## config.mk

```make
export PLATFORM = asap7
export DESIGN_NAME = id_stage
export DESIGN_NICKNAME = d
export VERILOG_FILES = /design/src/rtl/pipe_pkg.sv /design/src/rtl/id_decoder.sv /design/src/rtl/id_stage.sv
export SDC_FILE = /design/constraint.sdc
export NUM_CORES = 1
export LEC_CHECK = 0
export BUFFER_PORTS_ARGS = -buffer_cell BUFx2_ASAP7_75t_R
export CAP_MARGIN = 10
export CORE_ASPECT_RATIO = 0.5
export CORE_MARGIN = 1.2
export CORE_UTILIZATION = 50
export CORNER = WC
export DETAILED_ROUTE_END_ITERATION = 16
export GPL_ROUTABILITY_DRIVEN = 0
export PLACE_DENSITY = 0.8
export SYNTH_ARGS = -nofsm -noshare
export SYNTH_HDL_FRONTEND = slang
export SYNTH_SLANG_ARGS = --single-unit
```

## constraint.sdc

```tcl
# times in ps, capacitances in fF
create_clock -name clk -period 590 [get_ports clk]
set_input_delay 59 -clock clk [delete_from_list [all_inputs] [get_ports clk]]
set_output_delay 59 -clock clk [all_outputs]
set_load 1 [all_outputs]
```

## src/rtl/pipe_pkg.sv

```systemverilog
// Shared definitions for the 64-bit pipeline: opcodes, instruction field
// positions and the ID/EX control and register bundles.
package pipe_pkg;

  localparam int XLEN        = 64;
  localparam int IMM_FIELD_W = 17;

  localparam logic [5:0] OP_NOP  = 6'd0;
  localparam logic [5:0] OP_ADD  = 6'd1;
  localparam logic [5:0] OP_SUB  = 6'd2;
  localparam logic [5:0] OP_AND  = 6'd3;
  localparam logic [5:0] OP_OR   = 6'd4;
  localparam logic [5:0] OP_XOR  = 6'd5;
  localparam logic [5:0] OP_SLL  = 6'd6;
  localparam logic [5:0] OP_SRL  = 6'd7;
  localparam logic [5:0] OP_ADDI = 6'd8;
  localparam logic [5:0] OP_LW   = 6'd9;
  localparam logic [5:0] OP_SW   = 6'd10;
  localparam logic [5:0] OP_BEQ  = 6'd11;
  localparam logic [5:0] OP_BNE  = 6'd12;
  localparam logic [5:0] OP_J    = 6'd13;

  localparam int OP_MSB  = 31;
  localparam int OP_LSB  = 26;
  localparam int RD_MSB  = 25;
  localparam int RD_LSB  = 23;
  localparam int RS_MSB  = 22;
  localparam int RS_LSB  = 20;
  localparam int RT_MSB  = 19;
  localparam int RT_LSB  = 17;

  typedef struct packed {
    logic wena;
    logic memrd;
    logic memwr;
    logic branch;
    logic use_imm;
  } ctrl_t;

  localparam ctrl_t CTRL_NONE = '0;

  typedef enum logic {
    ST_RUN   = 1'b0,
    ST_STALL = 1'b1
  } id_state_e;

  typedef struct packed {
    logic             valid;
    logic [5:0]       op;
    logic [2:0]       rd;
    logic [2:0]       rs;
    logic [2:0]       rt;
    logic [XLEN-1:0]  a;
    logic [XLEN-1:0]  b;
    logic [XLEN-1:0]  imm;
    logic [31:0]      pc;
    ctrl_t            ctrl;
  } idex_t;

endpackage

```

## src/rtl/id_decoder.sv

```systemverilog
// Combinational opcode decode: control bundle, which source fields are read,
// and the opcode as it is forwarded (unknown opcodes collapse to NOP).
module id_decoder
  import pipe_pkg::*;
(
  input  logic [5:0] op,
  output logic [5:0] op_norm,
  output ctrl_t      ctrl,
  output logic       use_rs,
  output logic       use_rt
);

  always_comb begin
    op_norm = op;
    ctrl    = CTRL_NONE;
    use_rs  = 1'b0;
    use_rt  = 1'b0;
    case (op)
      OP_NOP: ;
      OP_ADD, OP_SUB, OP_AND, OP_OR, OP_XOR, OP_SLL, OP_SRL: begin
        ctrl.wena = 1'b1;
        use_rs    = 1'b1;
        use_rt    = 1'b1;
      end
      OP_ADDI: begin
        ctrl.wena    = 1'b1;
        ctrl.use_imm = 1'b1;
        use_rs       = 1'b1;
      end
      OP_LW: begin
        ctrl.wena    = 1'b1;
        ctrl.memrd   = 1'b1;
        ctrl.use_imm = 1'b1;
        use_rs       = 1'b1;
      end
      // rt carries the store data, so it is a real source for hazards
      OP_SW: begin
        ctrl.memwr   = 1'b1;
        ctrl.use_imm = 1'b1;
        use_rs       = 1'b1;
        use_rt       = 1'b1;
      end
      OP_BEQ, OP_BNE: begin
        ctrl.branch = 1'b1;
        use_rs      = 1'b1;
        use_rt      = 1'b1;
      end
      OP_J: begin
        ctrl.branch = 1'b1;
      end
      default: op_norm = OP_NOP;
    endcase
  end

endmodule

```

## src/rtl/id_stage.sv

```systemverilog
// Instruction-decode stage: register-file addressing, ID/EX register, load-use
// stall FSM and bubble counter. Hazard logic is built only with LOAD_USE_STALL_EN.
module id_stage
  import pipe_pkg::*;
#(
  parameter int IMM_W = IMM_FIELD_W
) (
  input  logic        clk,
  input  logic        rst_n,
  input  logic        in_valid,
  input  logic [31:0] in_instr,
  input  logic [31:0] in_pc,
  input  logic        flush,
  input  logic        ex_hold,
  output logic [2:0]  r0addr,
  output logic [2:0]  r1addr,
  input  logic [63:0] r0data,
  input  logic [63:0] r1data,
  output logic        stall,
  output logic        out_valid,
  output logic [5:0]  out_op,
  output logic [2:0]  out_rd,
  output logic [2:0]  out_rs,
  output logic [2:0]  out_rt,
  output logic [63:0] out_a,
  output logic [63:0] out_b,
  output logic [63:0] out_imm,
  output logic [31:0] out_pc,
  output logic        out_wena,
  output logic        out_memrd,
  output logic        out_memwr,
  output logic        out_branch,
  output logic        out_use_imm,
  output logic [31:0] stall_count,
  output logic        dbg_state
);

  // Handshake: IF presents in_valid/in_instr; while stall=1 IF must hold the
  // same instruction and PC for the next edge. out_valid marks a live ID/EX slot.

  logic [5:0] op_norm;
  ctrl_t      dec_ctrl;
  logic       use_rs;
  logic       use_rt;

  idex_t      idex_q, idex_d;
  idex_t      issue, bubble;
  id_state_e  state_q, state_d;
  logic [31:0] cnt_q, cnt_d;
  logic       hazard;

  id_decoder u_dec (
    .op      (in_instr[OP_MSB:OP_LSB]),
    .op_norm (op_norm),
    .ctrl    (dec_ctrl),
    .use_rs  (use_rs),
    .use_rt  (use_rt)
  );

  assign r0addr = in_instr[RS_MSB:RS_LSB];
  assign r1addr = in_instr[RT_MSB:RT_LSB];

  always_comb begin
    issue       = '0;
    issue.valid = 1'b1;
    issue.op    = op_norm;
    issue.rd    = in_instr[RD_MSB:RD_LSB];
    issue.rs    = in_instr[RS_MSB:RS_LSB];
    issue.rt    = in_instr[RT_MSB:RT_LSB];
    issue.a     = r0data;
    issue.b     = r1data;
    issue.imm   = {{(XLEN-IMM_W){in_instr[IMM_W-1]}}, in_instr[IMM_W-1:0]};
    issue.pc    = in_pc;
    issue.ctrl  = dec_ctrl;
    bubble       = issue;
    bubble.valid = 1'b0;
    bubble.ctrl  = CTRL_NONE;
  end

`ifdef LOAD_USE_STALL_EN
  // Only a load sitting in ID/EX can create a hazard; a bubble never can.
  always_comb begin
    hazard = in_valid && idex_q.valid && idex_q.ctrl.memrd && (state_q == ST_RUN) &&
             ((use_rs && (idex_q.rd == issue.rs)) || (use_rt && (idex_q.rd == issue.rt)));
  end
`else
  logic unused_srcs;
  assign unused_srcs = use_rs ^ use_rt;
  assign hazard      = 1'b0;
`endif

  always_comb begin
    idex_d  = idex_q;
    state_d = state_q;
    cnt_d   = cnt_q;
    stall   = 1'b0;
    if (flush) begin
      idex_d  = bubble;
      state_d = ST_RUN;
    end else if (ex_hold) begin
      stall = 1'b1;
    end else if (hazard) begin
      stall   = 1'b1;
      idex_d  = bubble;
      state_d = ST_STALL;
      cnt_d   = cnt_q + 32'd1;
    end else begin
      idex_d  = in_valid ? issue : bubble;
      state_d = ST_RUN;
    end
  end

  always_ff @(posedge clk or negedge rst_n) begin
    if (!rst_n) begin
      idex_q  <= '0;
      state_q <= ST_RUN;
      cnt_q   <= '0;
    end else begin
      idex_q  <= idex_d;
      state_q <= state_d;
      cnt_q   <= cnt_d;
    end
  end

  assign out_valid   = idex_q.valid;
  assign out_op      = idex_q.op;
  assign out_rd      = idex_q.rd;
  assign out_rs      = idex_q.rs;
  assign out_rt      = idex_q.rt;
  assign out_a       = idex_q.a;
  assign out_b       = idex_q.b;
  assign out_imm     = idex_q.imm;
  assign out_pc      = idex_q.pc;
  assign out_wena    = idex_q.ctrl.wena;
  assign out_memrd   = idex_q.ctrl.memrd;
  assign out_memwr   = idex_q.ctrl.memwr;
  assign out_branch  = idex_q.ctrl.branch;
  assign out_use_imm = idex_q.ctrl.use_imm;
  assign stall_count = cnt_q;
  assign dbg_state   = state_q;

endmodule

```

==> results.md, run 1 <==
- The row count is 42.
- The level count of the clock H-tree is 4.
- The type of element capturing the critical path is an output port.
- The number of distinct library cell variants in the gate-level netlist after synthesis is 24.
- The signal on the critical path passes through INVx2 -> BUFx2.
- The final-stage net count is 1934.
- The critical-path maximum fanout is 49.
- The via-per-instance ratio is 6.60.
- The critical path startpoint category is a flip-flop.
- For this run, the number of Yosys warnings is 1.
- The length of routed M4 wiring is 467 um.
- Data on the critical path is required at its endpoint by 531 ps.
- The number of global-route vias before repair is 11200.
- The top achievable clock speed is 2270 MHz.
- The M3 wire length is 2010 um.
- For this run, global-route usage on M3 was measured as 0.273.
- The worst pin sits at a relative slew slack of -0.0870.
- After detailed routing, the average wire length per cell comes to 2.14 um.
- The later pin in the worst-skew pair is clocked with a latency of 115 ps.
- The aggregate routed wire length is 3930 um.
- The count of final setup violators is 0.
- CTS placed an instance of BUFx8_ASAP7_75t_R at the clock tree root.
- The tree built by TritonCTS fans out to 196 sinks.
- The number of buffers created by CTS is 17.
- The remaining global-route overflow is 0.
- IR analysis of the VDD net gives a maximum drop of 0.00244 V.
- Subtracting the final worst setup slack from the clock period gives 441 ps.
- The checks that failed: negative hold slack, max-slew violations.
- By count the netlist is led by 203 x INVx1_ASAP7_75t_R, 196 x DFFASRHQNx1_ASAP7_75t_R, 190 x AND3x1_ASAP7_75t_R, 150 x AO21x2_ASAP7_75t_R, 127 x BUFx2_ASAP7_75t_R.
- For this run, global-route usage on M4 was measured as 0.0377.
- Yosys attributes the largest share of cell area to DFFASRHQNx1_ASAP7_75t_R 56%, AND3x1_ASAP7_75t_R 13%, AO21x2_ASAP7_75t_R 12%.
- The maximum count of clock buffers along a single path is 2.
- The M2 wire length is 1050 um.
- Once detail routing completed, the nets flagged for antenna violations numbered 0.
- In the synthesized netlist the async set-or-reset flop fraction comes to 1.00.
- The global routing stage identified its most utilized layer as M3.
- The share of synthesized area in the top cell type comes to 0.560.
- Among all stages on the critical path, the largest delay is contributed by INVx2_ASAP7_75t_R.
- The post-route clock skew is 0 ps.
- The clock transition time at the flip-flop clock pins of the worst setup and hold paths is 20 ps.
- The cell type with the largest total area after synthesis is DFFASRHQNx1_ASAP7_75t_R.
- In the synthesized netlist the dominant register cell turns out to be DFFASRHQNx1_ASAP7_75t_R.
- The quantity of hold-fixing buffers added after cts is 199.
- The library cell with the highest instance count after synthesis is INVx1_ASAP7_75t_R.
- From bottom edge to top edge, the die measures 13.9 um.
- The smallest setup slack after layout is 149 ps.
- The floorplan core area is 260 um2.
- In the global route stage, overall resource usage came out at 0.128.
- The number of setup buffers added after CTS is 0.
- After detailed routing, the number of remaining DRC violations is 0.
- In this run the count of I/O pins placed on the die edge is 482.
- The classification of the worst-slack hold path is in -> async.
- Of the available clock period, the critical path in the final layout requires 0.748.
- On the worst path, the slowest cell contributes a delay of 103 ps.
- Prior to clock tree synthesis, the placed netlist has a worst setup slack of 147 ps.
- The worst path arrival time is 382 ps.
- The dominant delay contributor by cell family on the critical path is buffers and inverters.
- The power density over the cells is 4010 nW/um2.
- Synthesis produced 956 cells.
- The iteration-0 DRC count of the detailed router is 391.
- The share of final-layout standard cells stronger than drive strength 1 is 0.500.
- The number of buffers and inverters on the critical path is 2.
- For this run, the register share of the synthesized area comes to 0.560.
- The tool flagged a number of max-cap violations equal to 0.
- In this run the tool buffered the top-level ports with 446 buffer cells.
- Entering global routing, the biggest net connects 112 pins.
- From synthesis to final layout, the design area changed by 44.1%.
- The first detailed-routing pass ran for 4 iterations.
- Averaged over all synthesized cells, the footprint is 0.139 um2.
- The post-cts sizing count is 0.
- The die area is 354 um2.
- The total count of hold-check failures in the final report was 2.
- In the final timing run, aggregate negative setup slack is 0 ps.
- The repair_antennas step left the layout with diodes totalling 0.
- The global-route wire length before repair is 5760 um.
- The half-perimeter wire length after detailed placement is 2670 um.
- The initial utilization of the core area, before any placement, comes to 0.510.
- The flip-flop and latch count after synthesis is 196.
- The run finished, with violations left.
- The detailed-route via count is 12100.
- The worst setup path is of the reg -> out kind.
- The total count of max-transition violations in the final report is 53.
- Measured along the x axis, the die boundary spans 25.4 um.
- The M2 track demand over resource in global routing is 0.245.
- In this run the static leakage power is 1860 nW.
- TritonCTS built the clock tree.
- The worst hold margin is -0.813 ps.
- For the pin with the worst max-slew slack, the measured transition is 348 ps.
- The synthesized area is 133 um2.
- Setup repair after global routing left no endpoint under its margin.
[cell type report]
type	instances	area, um2
Sequential cell	196	74.3
Fill cell	1112	69.1
Timing Repair Buffer	685	50.5
Multi-Input combinational cell	401	37.7
Tie cell	231	10.1
Inverter	205	9.05
Clock buffer	29	7.04
Tap cell	84	2.45
Clock inverter	1	0.0729
[cell usage in the layout (no fill, tap or decap), drive strengths merged]
cell type    n
OR5          1
OR3          2
BUF        714
AND3       190
NOR2         1
AO32         1
NAND2        2
TIEHI      196
OA21         1
OAI22        3
OAI21        2
OR2          2
INV        206
AO21       192
TIELO       35
DFFASRHQN  196
OR4          2
AND2         2
[worst reg2reg max path, stage by stage, from the launching register on]
cell                     delay, ps
DFFASRHQNx1_ASAP7_75t_R         92
INVx2_ASAP7_75t_R              104
AND3x1_ASAP7_75t_R              73
AO21x2_ASAP7_75t_R              26
[flip-flops by register name, indices dropped and copies added (netlist names)]
name and cells:
out_rd 3, out_memwr 1, out_memrd 1, out_a 64
out_valid 1, out_rs 3, out_wena 1, out_use_imm 1
out_op 4, out_imm 17, out_b 64, out_pc 32
out_branch 1, out_rt 3
[cells by family (layout without fill, tap and decap cells)]
family | count (synthesis) | in the layout | share of synthesized area
buf+inv | 357 | 920 | 0.155
simple gates | 202 | 202 | 0.134
flops | 196 | 196 | 0.560
other cells | 2 | 231 | 0.000660
compound gates | 199 | 199 | 0.150
[metal layers]
layer,vias up,part of all wire
M4,427,0.12
M2,6144,0.27
M1,4252,-
M7,-,0
M3,1263,0.51
M5,4,0.10
M6,0,0.00076
[path summary, 6_finish.rpt]
path                              from           to  slack [ps]  cells past startpoint
max                        out_imm[62]  out_imm[59]         149                      2
min                              rst_n     out_b[9]        -0.8                      3
max reg2reg                out_imm[62]  out_imm[62]         267                      3
min reg2reg                  out_memwr    out_memwr          83                      1
max in group asynchronous        rst_n    out_b[60]         366                      4
min in group clk            r1data[48]    out_b[48]           6                      3
[per-stage QoR]
step	cell area, um2	power [mW]	hold WS, ps	std cells	util
final	191	0.767	-0.813	1832	0.735
after global routing	191	0.789	-0.104	1832	0.735
after CTS	189	0.765	0.0811	1803	0.726
after detailed placement	167	0.439	83.8	1574	0.643
after global placement	167	0.437	81.3	1574	0.643
after floorplan	143	0.381	30.8	1185	-
[where the power goes]
| group | leakage, nW | internal (mW) | switching (mW) |
|---|---|---|---|
| Clock | 150 | 0.195 | 0.114 |
| Combinational | 1240 | 0.0916 | 0.0870 |
| Sequential | 470 | 0.271 | 0.00746 |
No activity file was read; power rests on OpenSTA's default activity.
==> run 2: changes to the inputs <==
--- a/config.mk
+++ b/config.mk
@@ -5,15 +5,16 @@
 export SDC_FILE = /design/constraint.sdc
 export NUM_CORES = 1
 export LEC_CHECK = 0
+export ABC_AREA = 1
 export BUFFER_PORTS_ARGS = -buffer_cell BUFx2_ASAP7_75t_R
 export CAP_MARGIN = 10
 export CORE_ASPECT_RATIO = 0.5
 export CORE_MARGIN = 1.2
-export CORE_UTILIZATION = 50
+export CORE_UTILIZATION = 44
 export CORNER = WC
 export DETAILED_ROUTE_END_ITERATION = 16
 export GPL_ROUTABILITY_DRIVEN = 0
-export PLACE_DENSITY = 0.8
+export PLACE_DENSITY = 0.75
 export SYNTH_ARGS = -nofsm -noshare
 export SYNTH_HDL_FRONTEND = slang
 export SYNTH_SLANG_ARGS = --single-unit
==> constraint.sdc (replaced) <==
# times in ps, capacitances in fF
create_clock -name clk -period 360 [get_ports clk]
set_input_delay 36 -clock clk [delete_from_list [all_inputs] [get_ports clk]]
set_output_delay 36 -clock clk [all_outputs]
set_load 1 [all_outputs]
==> results.md, run 2 <==
- The run finished, with violations left.
- The final reports fail on negative setup slack.
- The half-perimeter wire length after detailed placement is 2920 um.
- The floorplan has 44 rows.
- The worst register-to-register path begins at out_imm[62].
- The synthesized area is 132 um2.
- The register-to-register setup slack is 33 ps.
- The number of global-route vias before repair is 12500.
- The later pin in the worst-skew pair is clocked with a latency of 114 ps.
- STA classifies the critical path endpoint as an output port.
- For this run, the number of Yosys warnings is 1.
- The number of nets still failing antenna checks after routing is 0.
- Along the worst path, the maximum fanout reaches 7.
- The share of the yosys chip area belonging to registers is 0.561.
- The number of inserted diodes is 0.
- Counting cells, the worst reg-to-reg path comes to 6.
- The count of fill cells added during filler insertion is 1249.
- The actual slew at the worst max-slew pin is 256 ps.
- The leakage power figure is 2070 nW.
- In the layout the commonest cells are 817 x BUFx2_ASAP7_75t_R, 204 x INVx1_ASAP7_75t_R, 196 x DFFASRHQNx1_ASAP7_75t_R, 196 x TIEHIx1_ASAP7_75t_R.
- The overall die height is 14.7 um.
- Of all cell types, the one taking the most synthesized area is DFFASRHQNx1_ASAP7_75t_R.
- Dividing the synthesized area by the synthesized cell count gives 0.135 um2.
- Data on the critical path is required at its endpoint by 324 ps.
- The tool flagged a number of max-cap violations equal to 0.
- The first global-routing pass estimated 6400 um of wire.
- The top achievable clock speed is 2740 MHz.
- The total count of hold-check failures in the final report is 0.
- The share of final-layout standard cells stronger than drive strength 1 is 0.470.
- The worst-case headroom to the max-slew limit is 0.199.
- The die area is 395 um2.
- The CTS tree is built.
- STA classifies the critical path startpoint as a flip-flop.
- The synthesized design contains 196 register bits.
- The cell count after synthesis is 978.
- The classification of the worst-slack hold path is in -> reg.
- Setup repair after global routing could not meet its margin everywhere.
- Setup violations remaining at the end of the flow were counted as 47.
- The clock net in this run drives a total of 196 sinks.
- Leaving out fill and tap cells, the most frequent cell in the layout is BUFx2_ASAP7_75t_R.
- The worst min-delay path startpoint is in_instr[27].
- Once routing completed, OpenROAD measured the worst setup slack at -5.52 ps.
- From synthesis to final layout, the design area changed by 57.1%.
- Ranked by total cell area, the synthesized netlist is headed by DFFASRHQNx1_ASAP7_75t_R 56%, AND3x1_ASAP7_75t_R 12%, AO21x1_ASAP7_75t_R 12%.
- In the synthesized netlist, the cells that appear most often are 205 x INVx1_ASAP7_75t_R, 196 x DFFASRHQNx1_ASAP7_75t_R, 188 x AND3x1_ASAP7_75t_R, 188 x AO21x1_ASAP7_75t_R, 134 x BUFx2_ASAP7_75t_R.
- The H-tree was split into 4 levels.
- Among all flip-flop cells after synthesis, the most frequent one is DFFASRHQNx1_ASAP7_75t_R.
- At the end of the flow, the number of nets in the layout was 2154.
- The quantity of I/O buffers inserted on ports is 446.
- Global routing finished with a remaining overflow of 0.
- In this run the power density over the cells is 6290 nW/um2.
- The initial utilization of the core area, before any placement, comes to 0.456.
- The floorplan core area is 291 um2.
- The remaining routing DRC violations is 0.
- The worst hold margin is 2.11 ps.
- The number of buffers created by CTS is 17.
- For the worst setup path, the data arrival time is 330 ps.
- The via-per-instance ratio is 6.47.
- Dividing the final minimum period by the clock period gives 1.02.
- For this block, the via count after detailed routing is 13300.
- The cell depth of the worst hold path is 4.
- Overall power consumption after layout is estimated at 1.31 mW.
- The post-route clock skew is 0 ps.
- Of the post-synthesis cell area, the dominant cell type holds 0.561.
- Wires add up to 4420 um.
- The total count of max-transition violations in the final report came to 0.
- The iteration-0 DRC count of the detailed router is 400.
- Entering global routing, the biggest net connects 92 pins.
- After clock tree synthesis, the clock-pin slew on the worst setup and hold paths is 21 ps.
- The critical path in this run is classified as reg -> out.
- The time the final worst path needs with I/O delays and setup is 366 ps.
- From left edge to right edge, the die measures 26.9 um.
- Pin placement for this block handled 482 I/O pins.
- The routed length per instance is 2.15 um.
- The first-pass detailed-route iteration total is 4.
- The worst register-to-register path ends at out_imm[62].
- In the synthesized netlist the async set-or-reset flop fraction comes to 1.00.
- IR analysis of the VDD net gives a maximum drop of 0.00322 V.
- Counting along the longest clock path gives a buffer depth of 2.
- Synthesis instantiated 24 different standard cells from the library.
- The overall global routing resource usage is 0.128.
- Among all cell types in the netlist, the one instantiated most often is INVx1_ASAP7_75t_R.
- The worst hold path terminates at out_wena.
- The tree is rooted in a BUFx8_ASAP7_75t_R.
-- run 2: changes by cell type in the layout (fill, tap and decap cells not counted), sizes merged, moves of 2 or more --
cell,delta
NAND2,+12
AOI21,+3
INV,+10
OAI22,-2
OR2,-2
AND3,-2
OAI21,+5
AO32,+2
NOR2,+9
BUF,+195
OR3,-2
OR4,-2
AO21,-4
-- run 2: kinds of logic (layout without fill, tap and decap cells) --
family | after synthesis | in the layout | share of synthesized area
compound gates | 204 | 204 | 0.139
buf+inv | 362 | 1125 | 0.157
flops | 196 | 196 | 0.561
other cells | 2 | 231 | 0.000660
simple gates | 214 | 214 | 0.143
-- run 2: how the worst max path moves through the flow --
| stage | endpoint | startpoint | cells past startpoint |
|---|---|---|---|
| after detailed placement | out_a[63] | flush | 5 |
| after floorplan | out_imm[62] | out_imm[62] | 3 |
| after global routing | out_imm[20] | out_imm[62] | 3 |
| after CTS | out_imm[40] | out_imm[62] | 3 |
| after global placement | out_a[1] | flush | 5 |
| final | out_imm[22] | out_imm[62] | 3 |
-- run 2: final cells by class --
| class | instances | area [um2] | area share |
|---|---|---|---|
| Sequential cell | 196 | 74.3 | 0.357 |
| Tie cell | 231 | 10.1 | 0.0486 |
| Multi-Input combinational cell | 418 | 37.3 | 0.179 |
| Inverter | 209 | 9.35 | 0.0449 |
| Tap cell | 88 | 2.57 | 0.0123 |
| Timing Repair inverter | 2 | 0.175 | 0.000841 |
| Timing Repair Buffer | 882 | 66.9 | 0.322 |
| Clock buffer | 27 | 6.94 | 0.0333 |
| Clock inverter | 5 | 0.408 | 0.00196 |
-- run 2: power by group --
group,total [mW],switching (mW),internal (mW)
sequential,0.458,0.0126,0.444
clock,0.519,0.198,0.321
combinational,0.333,0.160,0.172
total,1.31,0.370,0.937
-- run 2: per-stage QoR --
stage / utilization / instances / worst slack, ps / area, um2 / setup TNS (ps)
floorplan: - / 1207 / 53.4 / 143 / 0
global placement: 0.582 / 1615 / 51.8 / 169 / 0
detailed placement: 0.582 / 1615 / 49.0 / 169 / 0
CTS: 0.695 / 1988 / -2.86 / 202 / -36.9
global route: 0.716 / 2058 / -18.3 / 208 / -645
finish: 0.716 / 2058 / -5.52 / 208 / -111
-- run 2: layer usage --
metal | vias up | wire length [um] | track usage
M7 | - | 0 | 0
M6 | 0 | 5 | 0
M5 | 5 | 487 | 0.0769
M4 | 467 | 471 | 0.0337
M3 | 1353 | 2270 | 0.285
M2 | 6783 | 1180 | 0.231
M1 | 4709 | - | -
-- run 2: worst max-delay path: stages (launching register included) --
cell and delay (ps):
DFFASRHQNx1_ASAP7_75t_R 111, BUFx3_ASAP7_75t_R 50, INVx4_ASAP7_75t_R 22, BUFx3_ASAP7_75t_R 31
-- run 2: timing repair --
item | in CTS | in global routing
cloned | 3 | 0
hold endpoints to repair | 253 | 44
setup buffers | 6 | 1
setup endpoints to repair | 48 | 48
hold buffers | 332 | 69
==> run 3: changes to the inputs <==
--- a/config.mk
+++ b/config.mk
@@ -15,6 +15,7 @@
 export DETAILED_ROUTE_END_ITERATION = 16
 export GPL_ROUTABILITY_DRIVEN = 0
 export PLACE_DENSITY = 0.75
+export REMOVE_ABC_BUFFERS = 1
 export SYNTH_ARGS = -nofsm -noshare
 export SYNTH_HDL_FRONTEND = slang
 export SYNTH_SLANG_ARGS = --single-unit
==> results.md, run 3 (synthesis gave the netlist of run 2 again) <==
- The run finished with clean final reports.
- The number of global-route vias before repair is 12500.
- The post-route clock skew is 0 ps.
- The via-per-instance ratio is 6.49.
- The CTS tree is built.
- Measured in cells, the most critical reg-to-reg path has a length of 4.
- The critical path startpoint category is a flip-flop.
- The number of buffers created by CTS is 17.
- In this run the worst path has a maximum fanout of 24.
- In the final layout, the share of cells above drive strength 1 is 0.471.
- Clock-pin slew was measured on the worst setup and hold paths at 20 ps.
- Of the total power, combinational logic draws 0.256.
- The data required time of the worst path is 324 ps.
- Once layout is done, the placed cells without fillers occupy 208 um2.
- The floorplan step defined a die boundary enclosing 395 um2.
- Counting the fill cells in the layout gives 1280.
- The detailed router placed 13400 vias in this run.
- The quantity of I/O buffers inserted on ports is 446.
- For this design the top-level I/O count stands at 482.
- The clock passes through at most 2 buffers.
- The iteration-0 DRC count of the detailed router is 261.
- The worst path arrival time is 316 ps.
- The first-pass detailed-route iteration total is 4.
- From left edge to right edge, the die measures 26.9 um.
- The leakage power figure is 2050 nW.
- The count of final setup violators is 0.
- The top achievable clock speed is 2840 MHz.
- The top cell types in the final layout, fill and taps aside, are 855 x BUFx2_ASAP7_75t_R, 204 x INVx1_ASAP7_75t_R, 196 x DFFASRHQNx1_ASAP7_75t_R, 196 x TIEHIx1_ASAP7_75t_R.
- Excluding fillers, the count of instances in the completed layout stands at 2063.
- The time the final worst path needs with I/O delays and setup is 352 ps.
- Of the total power, the clock network draws 0.388.
- From synthesis to final layout, the design area changed by 56.7%.
- The type of element capturing the critical path is an output port.
- The internal power component is 0.906 mW.
- After global routing the overflow that remains totals 0.
- The M2 wire length is 1220 um.
- The pin count of the biggest net entering global routing is 95.
- The maximum ir drop on the vdd rail is 0.00355 V.
- The H-tree generated during clock tree synthesis spans 4 levels.
- The remaining routing DRC violations is 0.
- The post-route clock period utilization is 0.978.
- The clock latency of the later-clocked register in the worst-skew pair is 113 ps.
- The number of nets still failing antenna checks after routing is 0.
- In this run the register-to-register setup slack is 110 ps.
- The clock root buffer is BUFx8_ASAP7_75t_R.
- The floorplan core area is 291 um2.
- The overall global routing resource usage is 0.128.
- At the end of the flow, the number of nets in the layout was 2159.
- The aggregate routed wire length is 4490 um.
- Registers take 74.3 um2.
- The row count is 44.
- The total count of max-transition violations in the final report was 0.
- The number of inserted diodes is 0.
- The max-capacitance violation count is 0.
- Leaving out fill and tap cells, the most frequent cell in the layout is BUFx2_ASAP7_75t_R.
- CTS saw 196 sinks.
- Summed over all nets, wire length on M3 after detailed routing comes to 2350 um.
- The classification of the worst-slack hold path is in -> reg.
- The multi-input logic area is 37.3 um2.
- The actual slew at the worst max-slew pin is 232 ps.
- The total count of hold-check failures in the final report is 0.
- Of the total power, the share spent switching nets is 0.293.
- The first global-routing pass estimated 6400 um of wire.
- Setup repair after global routing could not meet its margin everywhere.
- The HPWL after detailed placement is 2990 um.
- The placed instances occupy a cell area of 170 um2.
- Of the total power, registers draw 0.356.
- Detailed routing placed a total of 418 um of wire on M4.
- For this design the total switching power over the nets is 0.377 mW.
- The count of placed standard cells including taps is 1617.
- Dividing the detail-routed wire length by the instance count gives 2.18 um.
- The overall die height is 14.7 um.
- The worst hold path was traced through 4 stages.
- The critical path is of the reg -> out type.
- For this design the ratio of total power to cell area is 6190 nW/um2.
- Measured against its own limit, the worst slew margin works out to 0.275.
- For this configuration, the core starts out at a cell density of 0.456.
==> run 3: changes by cell type in the layout (fill, tap and decap cells not counted), moves of 2 or more <==
cell,previous run,this run
BUFx3_ASAP7_75t_R,42,11
BUFx8_ASAP7_75t_R,8,5
INVx6_ASAP7_75t_R,1,3
BUFx2_ASAP7_75t_R,817,855
==> run 3: area by class of cell <==
cell class                      count  share of cell area
Clock inverter                     10             0.00414
Inverter                          209              0.0450
Multi-Input combinational cell    418               0.180
Clock buffer                       22              0.0296
Tie cell                          231              0.0487
Sequential cell                   196               0.358
Timing Repair Buffer              889               0.323
Tap cell                           88              0.0124
==> run 3: path summary, 6_finish.rpt <==
check	from	to
min in group asynchronous	rst_n	out_imm[13]
min	in_instr[27]	out_wena
max in group asynchronous	rst_n	out_a[30]
max	out_imm[62]	out_imm[24]
min reg2reg	out_branch	out_branch
max reg2reg	out_imm[62]	out_imm[62]
==> run 3: power groups by stage <==
stage	Clock (mW)	Combinational (mW)	Sequential [mW]
2_1_floorplan	0	0.127	0.463
3_3_place_gp	0	0.255	0.464
3_5_place_dp	0	0.258	0.464
4_1_cts	0.503	0.308	0.457
5_1_grt	0.517	0.343	0.459
6_report	0.499	0.329	0.457
==> run 3: per-stage QoR <==
stage / worst slack [ps] / power (mW) / utilization / hold WS (ps) / TNS [ps]
floorplan: -242 / 0.590 / - / 7.75 / -35777
detailed placement: 57.3 / 0.722 / 0.584 / 72.4 / 0
global placement: 59.0 / 0.719 / 0.584 / 72.1 / 0
global route: -2.45 / 1.32 / 0.714 / -0.414 / -60.0
CTS: 4.11 / 1.27 / 0.692 / -48.1 / 0
finish: 7.99 / 1.28 / 0.714 / 1.98 / 0
==> run 3: worst max-delay path, stage by stage, from the launching register on <==
cell and delay (ps):
DFFASRHQNx1_ASAP7_75t_R 92, INVx2_ASAP7_75t_R 34, BUFx12f_ASAP7_75t_R 39, BUFx2_ASAP7_75t_R 32
==> run 3: repair_timing <==
item,CTS,global route
setup buffers,0,1
setup endpoints to repair,48,48
hold buffers,331,81
cloned,0,1
gates resized for setup,6,11
endpoints found under the hold margin,277,140
==> run 3: layer usage <==
metal / GRT usage / vias up / share of wire
M1: - / 4719 / -
M4: 0.0317 / 490 / 0.093
M6: 0 / 2 / 0
M5: 0.0787 / 2 / 0.11
M3: 0.290 / 1313 / 0.52
M2: 0.228 / 6855 / 0.27
M7: 0 / - / 0
